$ cat src/rtl/skid_pkg.sv
// Shared types for the two-entry skid buffer: controller state encoding,
// occupancy width and the state-to-occupancy mapping.
package skid_pkg;

    typedef enum logic [1:0] {
        EMPTY = 2'd0,
        ONE   = 2'd1,
        TWO   = 2'd2
    } state_t;

    localparam int OCC_W = 2;

    function automatic logic [OCC_W-1:0] occ_of(input state_t s);
        logic [OCC_W-1:0] occ;
        occ = '0;
        case (s)
            EMPTY:   occ = 2'd0;
            ONE:     occ = 2'd1;
            TWO:     occ = 2'd2;
            default: occ = 2'd0;
        endcase
        return occ;
    endfunction

endpackage

$ cat src/rtl/skid_ctrl.sv
// Control FSM for the skid buffer: tracks how many words are held and
// produces load enables plus the registered handshake outputs.
module skid_ctrl
    import skid_pkg::*;
(
    input  logic             clk,
    input  logic             rst,
    input  logic             flush,
    input  logic             in_valid,
    input  logic             out_ready,
    output logic             load_main,
    output logic             load_skid,
    output logic             sel_skid,
    output logic             in_ready,
    output logic             out_valid,
    output logic [OCC_W-1:0] occupancy
);

    state_t state;
    state_t state_next;
    logic   in_fire;
    logic   out_fire;

    assign in_fire  = in_valid & in_ready;
    assign out_fire = out_valid & out_ready;

    // Handshake outputs are flops loaded from the next state, so in_ready
    // never depends combinationally on out_ready.
    always_ff @(posedge clk or posedge rst) begin
        if (rst) begin
            state     <= EMPTY;
            in_ready  <= 1'b1;
            out_valid <= 1'b0;
            occupancy <= '0;
        end else begin
            state     <= state_next;
            in_ready  <= (state_next != TWO);
            out_valid <= (state_next != EMPTY);
            occupancy <= occ_of(state_next);
        end
    end

    always_comb begin
        state_next = state;
        if (flush) begin
            state_next = EMPTY;
        end else begin
            case (state)
                EMPTY: begin
                    if (in_fire) state_next = ONE;
                end
                ONE: begin
                    if (in_fire && !out_fire)      state_next = TWO;
                    else if (!in_fire && out_fire) state_next = EMPTY;
                end
                TWO: begin
                    if (out_fire) state_next = ONE;
                end
                default: state_next = EMPTY;
            endcase
        end
    end

    // Flush suppresses data loads so a word offered alongside it is never captured.
    always_comb begin
        load_main = 1'b0;
        load_skid = 1'b0;
        sel_skid  = 1'b0;
        if (!flush) begin
            case (state)
                EMPTY: begin
                    load_main = in_fire;
                end
                ONE: begin
                    load_main = in_fire & out_fire;
                    load_skid = in_fire & ~out_fire;
                end
                TWO: begin
                    load_main = out_fire;
                    sel_skid  = 1'b1;
                end
                default: begin
                    load_main = 1'b0;
                end
            endcase
        end
    end

    a_no_skid_when_full: assert property (@(posedge clk) disable iff (rst)
        (state == TWO) |-> !load_skid);

    a_occ_in_range: assert property (@(posedge clk) disable iff (rst)
        occupancy != 2'd3);

endmodule

$ cat src/rtl/skid_buffer.sv
// Two-entry skid buffer: registered ready/valid on both sides, with the
// head word always presented straight from the main data register.
module skid_buffer
    import skid_pkg::*;
#(
    parameter int n = 16
) (
    input  logic             clk,
    input  logic             rst,
    input  logic             flush,
    input  logic             in_valid,
    output logic             in_ready,
    input  logic [n-1:0]     in_data,
    output logic             out_valid,
    input  logic             out_ready,
    output logic [n-1:0]     out_data,
    output logic [OCC_W-1:0] occupancy
);

    logic [n-1:0] main_q;
    logic [n-1:0] skid_q;
    logic         load_main;
    logic         load_skid;
    logic         sel_skid;

    skid_ctrl u_ctrl (
        .clk       (clk),
        .rst       (rst),
        .flush     (flush),
        .in_valid  (in_valid),
        .out_ready (out_ready),
        .load_main (load_main),
        .load_skid (load_skid),
        .sel_skid  (sel_skid),
        .in_ready  (in_ready),
        .out_valid (out_valid),
        .occupancy (occupancy)
    );

    // Main holds its last value whenever no load occurs, so out_data never goes X.
    always_ff @(posedge clk or posedge rst) begin
        if (rst) begin
            main_q <= '0;
        end else if (load_main) begin
            main_q <= sel_skid ? skid_q : in_data;
        end
    end

    always_ff @(posedge clk or posedge rst) begin
        if (rst) begin
            skid_q <= '0;
        end else if (load_skid) begin
            skid_q <= in_data;
        end
    end

    assign out_data = main_q;

endmodule

$ cat config.mk
export PLATFORM = ihp-sg13g2
export DESIGN_NAME = skid_buffer
export DESIGN_NICKNAME = d
export VERILOG_FILES = /design/src/rtl/skid_pkg.sv /design/src/rtl/skid_ctrl.sv /design/src/rtl/skid_buffer.sv
export SDC_FILE = /design/constraint.sdc
export NUM_CORES = 1
export LEC_CHECK = 0
export BUFFER_PORTS_ARGS = -buffer_cell sg13g2_buf_4
export CORE_MARGIN = 24
export CORE_UTILIZATION = 50
export DETAILED_ROUTE_END_ITERATION = 10
export HOLD_SLACK_MARGIN = 0.03
export PLACE_DENSITY_LB_ADDON = 0.12
export SLEW_MARGIN = 25
export SYNTH_ARGS = -nofsm -noshare
export SYNTH_HDL_FRONTEND = slang
export SYNTH_HIERARCHICAL = 1
export SYNTH_SLANG_ARGS = --single-unit
$ cat constraint.sdc
create_clock -name clk -period 1.65 [get_ports clk]
set_input_delay 0.0825 -clock clk [delete_from_list [all_inputs] [get_ports clk]]
set_output_delay 0.0825 -clock clk [all_outputs]
set_load 0.01 [all_outputs]
---- Word-level counts from Yosys, hierarchy flattened ----
Cells that the tools add are included.
operators by class
  shift operators ......................... 0
  add/subtract/negate cells ............... 0
  divide/modulo/power cells ............... 0
  order comparisons ....................... 0
  multipliers ............................. 0
  reductions and logical operators ........ 6
  mux-type cells .......................... 14
  bitwise logic cells ..................... 5
  equal/unequal tests ..................... 5
operator list
  kind                                                             number
  16-bit two-way mux                                               1
  2-bit two-way mux                                                5
  2-bit case mux with 3 select lines                               1
  1-bit two-way mux                                                5
  1-bit bitwise AND                                                4
  2-bit by 1-bit == test with 1-bit output, second input constant  2
  2-bit == test, second input constant                             2
  2-bit case mux with 2 select lines                               1
  1-bit case mux with 3 select lines                               1
  1-bit logical AND                                                2
  1-bit zero test                                                  2
  2-bit zero test                                                  1
  2-bit inequality test, second input constant                     1
  2-bit nonzero test                                               1
  1-bit inverter                                                   1
storage, ports and cells
  bits of input ports ..................... 21
  register bits ........................... 38
  bits in writable memories ............... 0
  latch bits .............................. 0
  logic and storage cells ................. 36
  bits in read-only memories .............. 0
  output and inout port bits .............. 20
  memories kept ........................... 0

---- Logic depth before layout (Yosys ltp) ----
Gate-level depths: netlist of run 1.
  word-level depth ........................ 9
  gate-level depth with buffers ........... 7
  depth with buffers taken out ............ 5

---- Modules after synthesis ----
Netlist of run 1, hierarchy kept.
modules (own cells, without submodules)
  module       instances  seq. area each (um2)  area an instance (um2)  cells each
  skid_buffer  1          1567.6                2612.7                  87
  skid_ctrl    1          196.0                 404.6                   25

---- Worst setup path before layout of run 1 ----
No wires, ideal clock.
  path kind ............................... reg2reg
  start point ............................. register, netlist name u_ctrl/occupancy[1]
  end point ............................... register main_q[0], in the netlist out_data[0]
  buffers on the path ..................... 2
  library setup time ...................... 0.122 ns
  arrival ................................. 1.067 ns
  stages on the path, launching flop included .. 7
  period minus slack after synthesis ...... 1.189 ns
  required time ........................... 1.528 ns
  slack ................................... 0.461 ns
  path through ............................ dfrbpq_1 nor2b_1 nor2b_1 buf_16 buf_16 mux2_1 mux2_1
RTL lines
  what                  line               RTL
  to (signal assigned)  skid_buffer.sv:45  main_q <= sel_skid ? skid_q : in_data;
  to (decl)             skid_buffer.sv:20  logic [n-1:0] main_q;

==> impl_metrics.py, run 1 <==
metrics = {
    "floorplan": {
        "dieHeight_microns": 125.7,
        "initial_core_util_pct": 54.36,
        "tapCellCount": 0,
        "coreArea_sq_um": 5550,
        "num_rows": 19,
        "fp.dieW_microns": 125.7,
        "ios": 41,
        "die_area_sq_um": 15800,
    },
    "clocking": {
        "cts_buffers": 9,
        "hold_buffers": 1,
        "clock_sinks": 36,
        "clock_tree.root_cell": "buf_4",
        "cts_resized": 0,
        "insertion_delay_ns": 0.22,
        "cts_max_path_buffers": 2,
        "postCtsSetupBuffers": 0,
        "h-tree-depth": 3,
        "path_clk_slew_ns": 0.04,
        "cts_tree": "built",
    },
    "sta": {
        "fin_crit_ns": 1.432,
        "rsz0062_at_grt": "false",
        "hold_slack_ns": 0.05853,
        "setup-violations-final": 0,
        "clock.fmax_mhz": 698.2,
        "fin_skew_ns": 0.003029,
        "finalSetupTns_ns": 0,
        "tightest_slew_ns": 0.3551,
        "drv_fanout": 0,
        "finalCritPeriodShare_pct": 86.80,
        "setup_ws_ns": 0.2177,
        "report.final.slew_viol_count": 0,
        "finalHoldViolations": 0,
        "maxSlewHeadroom_pct": 85.84,
    },
    "place": {
        "hpwlAfterDp_microns": 3976,
        "place_ws_ns": 0.2407,
        "numPortBuffers": 40,
        "gp_congestion": 0.5231,
    },
    "flow_run": {
        "drv_cap": 0,
    },
    "finish": {
        "multi_input_comb_area_sq_um": 1074,
        "n_antenna_cell": 0,
        "syn2layout_area_growth_pct": 23.21,
        "fill_cells": 251,
        "num-nets-final": 193,
        "final_layout_size_suffix_gt1_share_pct": 36.78,
        "seq_area_sq_um": 1764,
    },
    "logic_synthesis": {
        "syn_area_sq_um": 3017,
        "synth_nets": 133,
        "ys_seq_elements": 36,
        "ys_seq_area_share_pct": 58.45,
        "postSynthCellCount": 112,
        "avgSynthCellArea_sq_um": 26.94,
        "synth_top_area_share_pct": 58.45,
        "ys_warn_count": 4,
        "yosysTopAreaCell": "dfrbpq_1",
        "yosysMostFrequentCell": "mux2_1",
        "synth_commonest_cells": "mux2_1 (42), dfrbpq_1 (36), mux2_2 (6), inv_1 (4)",
        "synth_cell_types": 18,
        "ys.flop_type": "dfrbpq_1",
        "synth_area_leaders": "dfrbpq_1 (58%), mux2_1 (25%), mux2_2 (4.0%), buf_16 (3.0%), buf_4 (1.4%)",
    },
    "worst_setup_path": {
        "critical_path.endpoint_type": "register",
        "critPathRequiredTime_ns": 1.75,
        "cp_slowest_cell": "nor2b_1",
        "cp.arrival_ns": 1.54,
        "cp_max_fo": 7,
        "path_cells": "nor2b_1 -> nor2b_1 -> buf_2 -> mux2_2 -> mux2_1",
        "crit_top_cell": "nor2b_1",
        "critical_path.max_stage_delay_ns": 0.36,
        "startpoint_type": "register",
        "worstSetupPathType": "register to register",
    },
    "routing": {
        "vias_per_cell": 5.868,
        "num_vias": 1021,
        "drtAntennaViolNets": 0,
        "drt-pass1-iter-count": 4,
        "drt-total-wl_microns": 5078,
        "remaining_drc_errors": 0,
        "drt_iter0_drc": 67,
        "avgRoutedWirePerCell_microns": 29.18,
    },
    "grt": {
        "antenna_found_initial": 0,
        "grt_usage_pct": 4.710,
        "grt_pass1_wl_microns": 7833,
        "first_global_vias": 1202,
        "grt_max_degree": 9,
        "overflow": 0,
    },
    "power": {
        "irDropWorstVdd_mv": 2.822,
        "p_leak_nw": 144.9,
        "power_density_nw_per_um2": 668.4,
    },
    "run_status": {
        "run_status": "finished clean",
    },
    "hold_path": {
        "hold_class": "input pin to register",
    },
}
## placed cells by master, fill, tap and decap left out, drive strengths merged
| master | count |
|---|---|
| nor2 | 3 |
| nor4 | 2 |
| mux2 | 48 |
| o21ai | 1 |
| inv | 8 |
| dlygate4sd3 | 1 |
| a22oi | 1 |
| and2 | 1 |
| dfrbpq | 36 |
| nor3 | 1 |
| buf | 63 |
| nand2b | 2 |
| nor2b | 3 |
| a21oi | 3 |
| a221oi | 1 |
## sequential cells by signal (all words and copies together), names as in the netlist
signal,flops
out_data,16
skid_q,16
u_ctrl/in_ready,1
u_ctrl/occupancy,1
u_ctrl/out_valid,1
u_ctrl/state,1
## final timing paths
| kind | cells past startpoint | slack (ns) | from | to |
|---|---|---|---|---|
| worst max-delay path | 5 | 0.22 | u_ctrl/occupancy[1] | out_data[15] |
| worst min-delay path | 2 | 0.06 | in_data[0] | skid_q[0] |
| worst max register to register | 5 | 0.22 | u_ctrl/occupancy[1] | out_data[15] |
| worst min register to register | 1 | 0.32 | out_data[7] | out_data[7] |
| max in group asynchronous | 4 | 1.02 | rst | skid_q[2] |
| min in group asynchronous | 2 | 0.14 | rst | u_ctrl/in_ready |
## report_power, final
group          switching, mW  total, mW  internal [mW]
logic                  0.141      0.439          0.298
registers             0.0959       1.64           1.54
clock network          0.200      0.407          0.207
## cell families after synthesis
kind of cell | synth area share [%]
multiplexers | 29.22
flip-flops | 58.45
AND/OR/NAND/NOR | 4.330
buffers and inverters | 5.953
AO/OA/AOI/OAI | 2.043
## per-layer routing
metal	wire length (microns)	vias to the layer above	track usage, %
Metal5	0	-	0
Metal4	132	0	0.1766
Metal3	2398	20	7.687
Metal2	2547	453	11.42
Metal1	-	548	-
## worst max-delay path: cells and delay by family (launching register included)
kind / cells / cell delay [ns]
buf+inv: 1 / 0.20
flops: 1 / 0.25
mux: 2 / 0.30
simple gates: 2 / 0.56
## area by class of cell
cell class / count / area share [%]
Inverter: 4 / 0.5857
Multi-Input combinational cell: 66 / 28.89
Timing Repair Buffer: 55 / 18.98
Clock buffer: 9 / 3.514
Clock inverter: 4 / 0.5857
Sequential cell: 36 / 47.44
## per-stage QoR
step                      instances  cell area (sq um)  utilization, %  power, mW
after global placement          160               3549           63.94      2.082
after CTS                       174               3718           66.98      2.511
after floorplan                 112               3017               -      1.865
final                           174               3718           66.98      2.485
after global routing            174               3718           66.98      2.596
after detailed placement        160               3549           63.94      2.098
(Power assumes the default switching activity.)
==> run 2: changes to the inputs <==
PLACE_DENSITY = 0.87   (was unset)
PLACE_DENSITY_LB_ADDON = unset   (was 0.12)
==> impl_metrics.py, run 2 (synthesis results as in run 1) <==
metrics = {
    "run_status": {
        "run_status": "finished clean",
    },
    "clocking": {
        "cts_resized": 0,
        "h-tree-depth": 3,
        "cts_max_path_buffers": 2,
        "postCtsSetupBuffers": 0,
        "hold_buffers": 1,
        "clock_tree.root_cell": "buf_4",
        "cts_tree": "built",
        "path_clk_slew_ns": 0.04,
        "insertion_delay_ns": 0.22,
        "clock_sinks": 36,
        "cts_buffers": 9,
    },
    "routing": {
        "drt-total-wl_microns": 5396,
        "avgRoutedWirePerCell_microns": 31.74,
        "drt-pass1-iter-count": 4,
        "remaining_drc_errors": 0,
        "wl_metal4_microns": 97,
        "num_vias": 1046,
        "drt_iter0_drc": 42,
        "drtAntennaViolNets": 0,
        "vias_per_cell": 6.153,
        "wl_metal2_microns": 3057,
        "wl_metal3_microns": 2241,
    },
    "worst_setup_path": {
        "startpoint_type": "register",
        "cp_max_fo": 8,
        "worstSetupPathType": "register to register",
        "critical_path.endpoint_type": "register",
        "critPathRequiredTime_ns": 1.76,
        "cp.arrival_ns": 1.50,
    },
    "floorplan": {
        "num_rows": 19,
        "ios": 41,
        "initial_core_util_pct": 54.36,
        "coreArea_sq_um": 5550,
        "fp.dieW_microns": 125.7,
        "die_area_sq_um": 15800,
        "tapCellCount": 0,
        "dieHeight_microns": 125.7,
    },
    "power": {
        "p_leak_nw": 143.4,
        "power_density_nw_per_um2": 678.5,
        "irDropWorstVdd_mv": 6.271,
    },
    "place": {
        "hpwlAfterDp_microns": 4305,
        "gp_congestion": 0.5059,
        "place_area_sq_um": 3514,
        "numPortBuffers": 40,
        "place_ws_ns": 0.2871,
    },
    "sta": {
        "finalSetupTns_ns": 0,
        "tightest_slew_ns": 0.3149,
        "fin_crit_ns": 1.396,
        "clock.fmax_mhz": 716.2,
        "drv_fanout": 0,
        "fin_skew_ns": 0.004615,
        "finalHoldViolations": 0,
        "maxSlewHeadroom_pct": 87.44,
        "report.final.slew_viol_count": 0,
        "setup-violations-final": 0,
        "finalCritPeriodShare_pct": 84.62,
        "rsz0062_at_grt": "false",
        "setup_ws_ns": 0.2538,
        "hold_slack_ns": 0.05523,
    },
    "grt": {
        "grt_max_degree": 9,
        "grt_pass1_wl_microns": 8308,
        "first_global_vias": 1172,
        "antenna_found_initial": 0,
        "overflow": 0,
        "grt_usage_pct": 4.941,
    },
    "finish": {
        "design_area_sq_um": 3683,
        "utilization_pct": 66.36,
        "final_layout_size_suffix_gt1_share_pct": 35.88,
        "syn2layout_area_growth_pct": 22.07,
        "n_antenna_cell": 0,
        "final_cell_mix": "buf_4 (49), mux2_1 (42), dfrbpq_1 (36), buf_1 (9), inv_1 (8)",
        "fill_cells": 263,
        "num-nets-final": 189,
        "final_common_cell": "buf_4",
    },
    "flow_run": {
        "drv_cap": 0,
    },
    "hold_path": {
        "hold_class": "input pin to register",
    },
}
-- run 2: cell count changes in the layout (fill, tap and decap cells not counted) --
cell and delta:
buf_1 -1, buf_2 -3
-- run 2: worst max-delay path, cell delays in order, from the launching register on --
cell and delay [ns]:
dfrbpq_1 0.26, nor2b_1 0.22, nor2b_1 0.20, buf_1 0.26
mux2_1 0.22, mux2_1 0.12
-- run 2: path summary, 6_finish.rpt --
path,start,to,slack (ns),cells after the start
max,u_ctrl/occupancy[1],out_data[3],0.25,5
min,in_data[4],skid_q[4],0.06,2
min in group asynchronous,rst,u_ctrl/state[0],0.14,2
max reg2reg,u_ctrl/occupancy[1],out_data[3],0.25,5
min reg2reg,skid_q[9],skid_q[9],0.32,1
max in group asynchronous,rst,skid_q[9],1.03,4
-- run 2: power breakdown --
group	internal, mW	switching [mW]
sequential	1.54	0.102
combinational	0.296	0.145
clock	0.207	0.206
total	2.05	0.453
-- run 2: through the flow --
step | total power [mW] | std cells
finish | 2.499 | 170
detailed placement | 2.107 | 156
global route | 2.600 | 170
CTS | 2.518 | 170
floorplan | 1.865 | 112
global placement | 2.076 | 156
-- run 2: layout make-up --
cell class	count	area [sq um]	area share, %
Clock inverter	4	21.77	0.5911
Sequential cell	36	1764	47.88
Inverter	4	21.77	0.5911
Multi-Input combinational cell	66	1074	29.16
Timing Repair Buffer	51	671.3	18.23
Clock buffer	9	130.6	3.547
-- run 2: routing by layer --
metal / share of wire [%] / vias to the layer above / GRT usage, %
Metal1: - / 540 / -
Metal5: 0 / - / 0
Metal2: 57 / 494 / 12.86
Metal4: 1.8 / 0 / 0.2649
Metal3: 42 / 12 / 7.326
==> run 3: changes to the inputs <==
clock period = 1.41 ns   (was 1.65 ns; I/O delays follow)
==> impl_metrics.py, run 3 (synthesis results as in run 1) <==
metrics = {
    "grt": {
        "overflow": 0,
        "first_global_vias": 1147,
        "grt_max_degree": 9,
        "grt_pass1_wl_microns": 8056,
        "grt_usage_pct": 4.723,
        "antenna_found_initial": 0,
    },
    "routing": {
        "remaining_drc_errors": 0,
        "drtAntennaViolNets": 0,
        "num_vias": 1016,
        "drt_iter0_drc": 59,
        "wl_metal3_microns": 2146,
        "drt-total-wl_microns": 5172,
        "drt-pass1-iter-count": 4,
        "vias_per_cell": 5.839,
        "wl_metal4_microns": 61,
        "wl_metal2_microns": 2964,
        "avgRoutedWirePerCell_microns": 29.72,
    },
    "floorplan": {
        "dieHeight_microns": 125.7,
        "initial_core_util_pct": 54.36,
        "fp.dieW_microns": 125.7,
        "num_rows": 19,
        "die_area_sq_um": 15800,
        "ios": 41,
        "tapCellCount": 0,
        "coreArea_sq_um": 5550,
    },
    "flow_run": {
        "drv_cap": 0,
    },
    "clocking": {
        "cts_resized": 0,
        "insertion_delay_ns": 0.21,
        "clock_tree.root_cell": "buf_4",
        "h-tree-depth": 3,
        "cts_buffers": 9,
        "postCtsSetupBuffers": 0,
        "hold_buffers": 1,
        "clock_sinks": 36,
        "path_clk_slew_ns": 0.04,
        "cts_max_path_buffers": 2,
        "cts_tree": "built",
    },
    "worst_setup_path": {
        "reg2reg_depth": 5,
        "critical_path.endpoint_type": "register",
        "cp.arrival_ns": 1.42,
        "startpoint_type": "register",
        "cp_max_fo": 7,
        "critPathRequiredTime_ns": 1.51,
        "worstSetupPathType": "register to register",
    },
    "sta": {
        "tightest_slew_ns": 0.2246,
        "rsz0062_at_grt": "false",
        "finalHoldViolations": 0,
        "maxSlewHeadroom_pct": 91.04,
        "setup-violations-final": 0,
        "report.final.slew_viol_count": 0,
        "fin_skew_ns": 0.005693,
        "clock.fmax_mhz": 756.1,
        "drv_fanout": 0,
        "fin_crit_ns": 1.323,
        "finalSetupTns_ns": 0,
        "finalCritPeriodShare_pct": 93.80,
    },
    "finish": {
        "syn2layout_area_growth_pct": 23.51,
        "num-nets-final": 193,
        "final_cell_mix": "buf_4 (50), mux2_1 (42), dfrbpq_1 (36), inv_1 (8), buf_1 (8)",
        "final_layout_size_suffix_gt1_share_pct": 37.93,
        "n_antenna_cell": 0,
        "final_common_cell": "buf_4",
    },
    "hold_path": {
        "hold_class": "input pin to register",
        "whs_path_depth": 2,
    },
    "power": {
        "totalPowerFinal_mw": 2.913,
        "p_leak_nw": 144.9,
        "irDropWorstVdd_mv": 5.078,
        "power_density_nw_per_um2": 781.7,
    },
    "run_status": {
        "run_status": "finished clean",
    },
    "place": {
        "gp_congestion": 0.5027,
        "numPortBuffers": 40,
        "hpwlAfterDp_microns": 4130,
    },
}
-- run 3: changes by cell type in the layout (fill, tap and decap cells not counted) --
cell	delta
buf_1	-1
buf_2	+4
buf_4	+1
-- run 3: worst paths after layout --
kind | start | endpoint | slack, ns
hold reg to reg | out_data[12] | out_data[12] | 0.32
setup / recovery | u_ctrl/occupancy[1] | out_data[15] | 0.09
max in group asynchronous | rst | out_data[6] | 0.95
hold / removal | in_data[12] | skid_q[12] | 0.05
setup reg to reg | u_ctrl/occupancy[1] | out_data[15] | 0.09
min in group asynchronous | rst | u_ctrl/occupancy[1] | 0.13
-- run 3: final cells by class --
| cell class | instances | area [sq um] |
|---|---|---|
| fillers | 240 | 1823 |
| flip-flops and latches | 36 | 1764 |
| multi-input cells | 66 | 1074 |
| repair buffers | 55 | 714.9 |
| clock buffers | 9 | 130.6 |
| clock inverters | 4 | 21.77 |
| inverters | 4 | 21.77 |
-- run 3: per-stage QoR --
| stage | hold slack (ns) | instance area [sq um] | cells | worst slack (ns) | utilization [%] |
|---|---|---|---|---|---|
| after detailed placement | 0.2262 | 3558 | 160 | 0.1091 | 64.11 |
| after global routing | 0.03375 | 3727 | 174 | 0.03771 | 67.15 |
| after floorplan | 0.1232 | 3017 | 112 | 0.2212 | - |
| final | 0.05000 | 3727 | 174 | 0.08740 | 67.15 |
| after CTS | 0.04288 | 3727 | 174 | 0.09010 | 67.15 |
| after global placement | 0.2208 | 3558 | 160 | 0.1823 | 64.11 |
-- run 3: power breakdown --
part           internal (mW)  switching (mW)
clock                  0.242           0.235
sequential              1.81           0.116
combinational          0.350           0.164
-- run 3: per-layer routing --
layer	vias to the layer above	track usage, %	share of wire (%)
Metal1	550	-	-
Metal2	460	12.24	57
Metal3	6	7.078	41
Metal4	0	0.2060	1.2
Metal5	-	0	0
-- run 3: critical path, stage by stage, from the launching register on --
cell	delay, ns
dfrbpq_1	0.26
nor2b_1	0.22
nor2b_1	0.16
buf_1	0.22
mux2_2	0.23
mux2_1	0.12
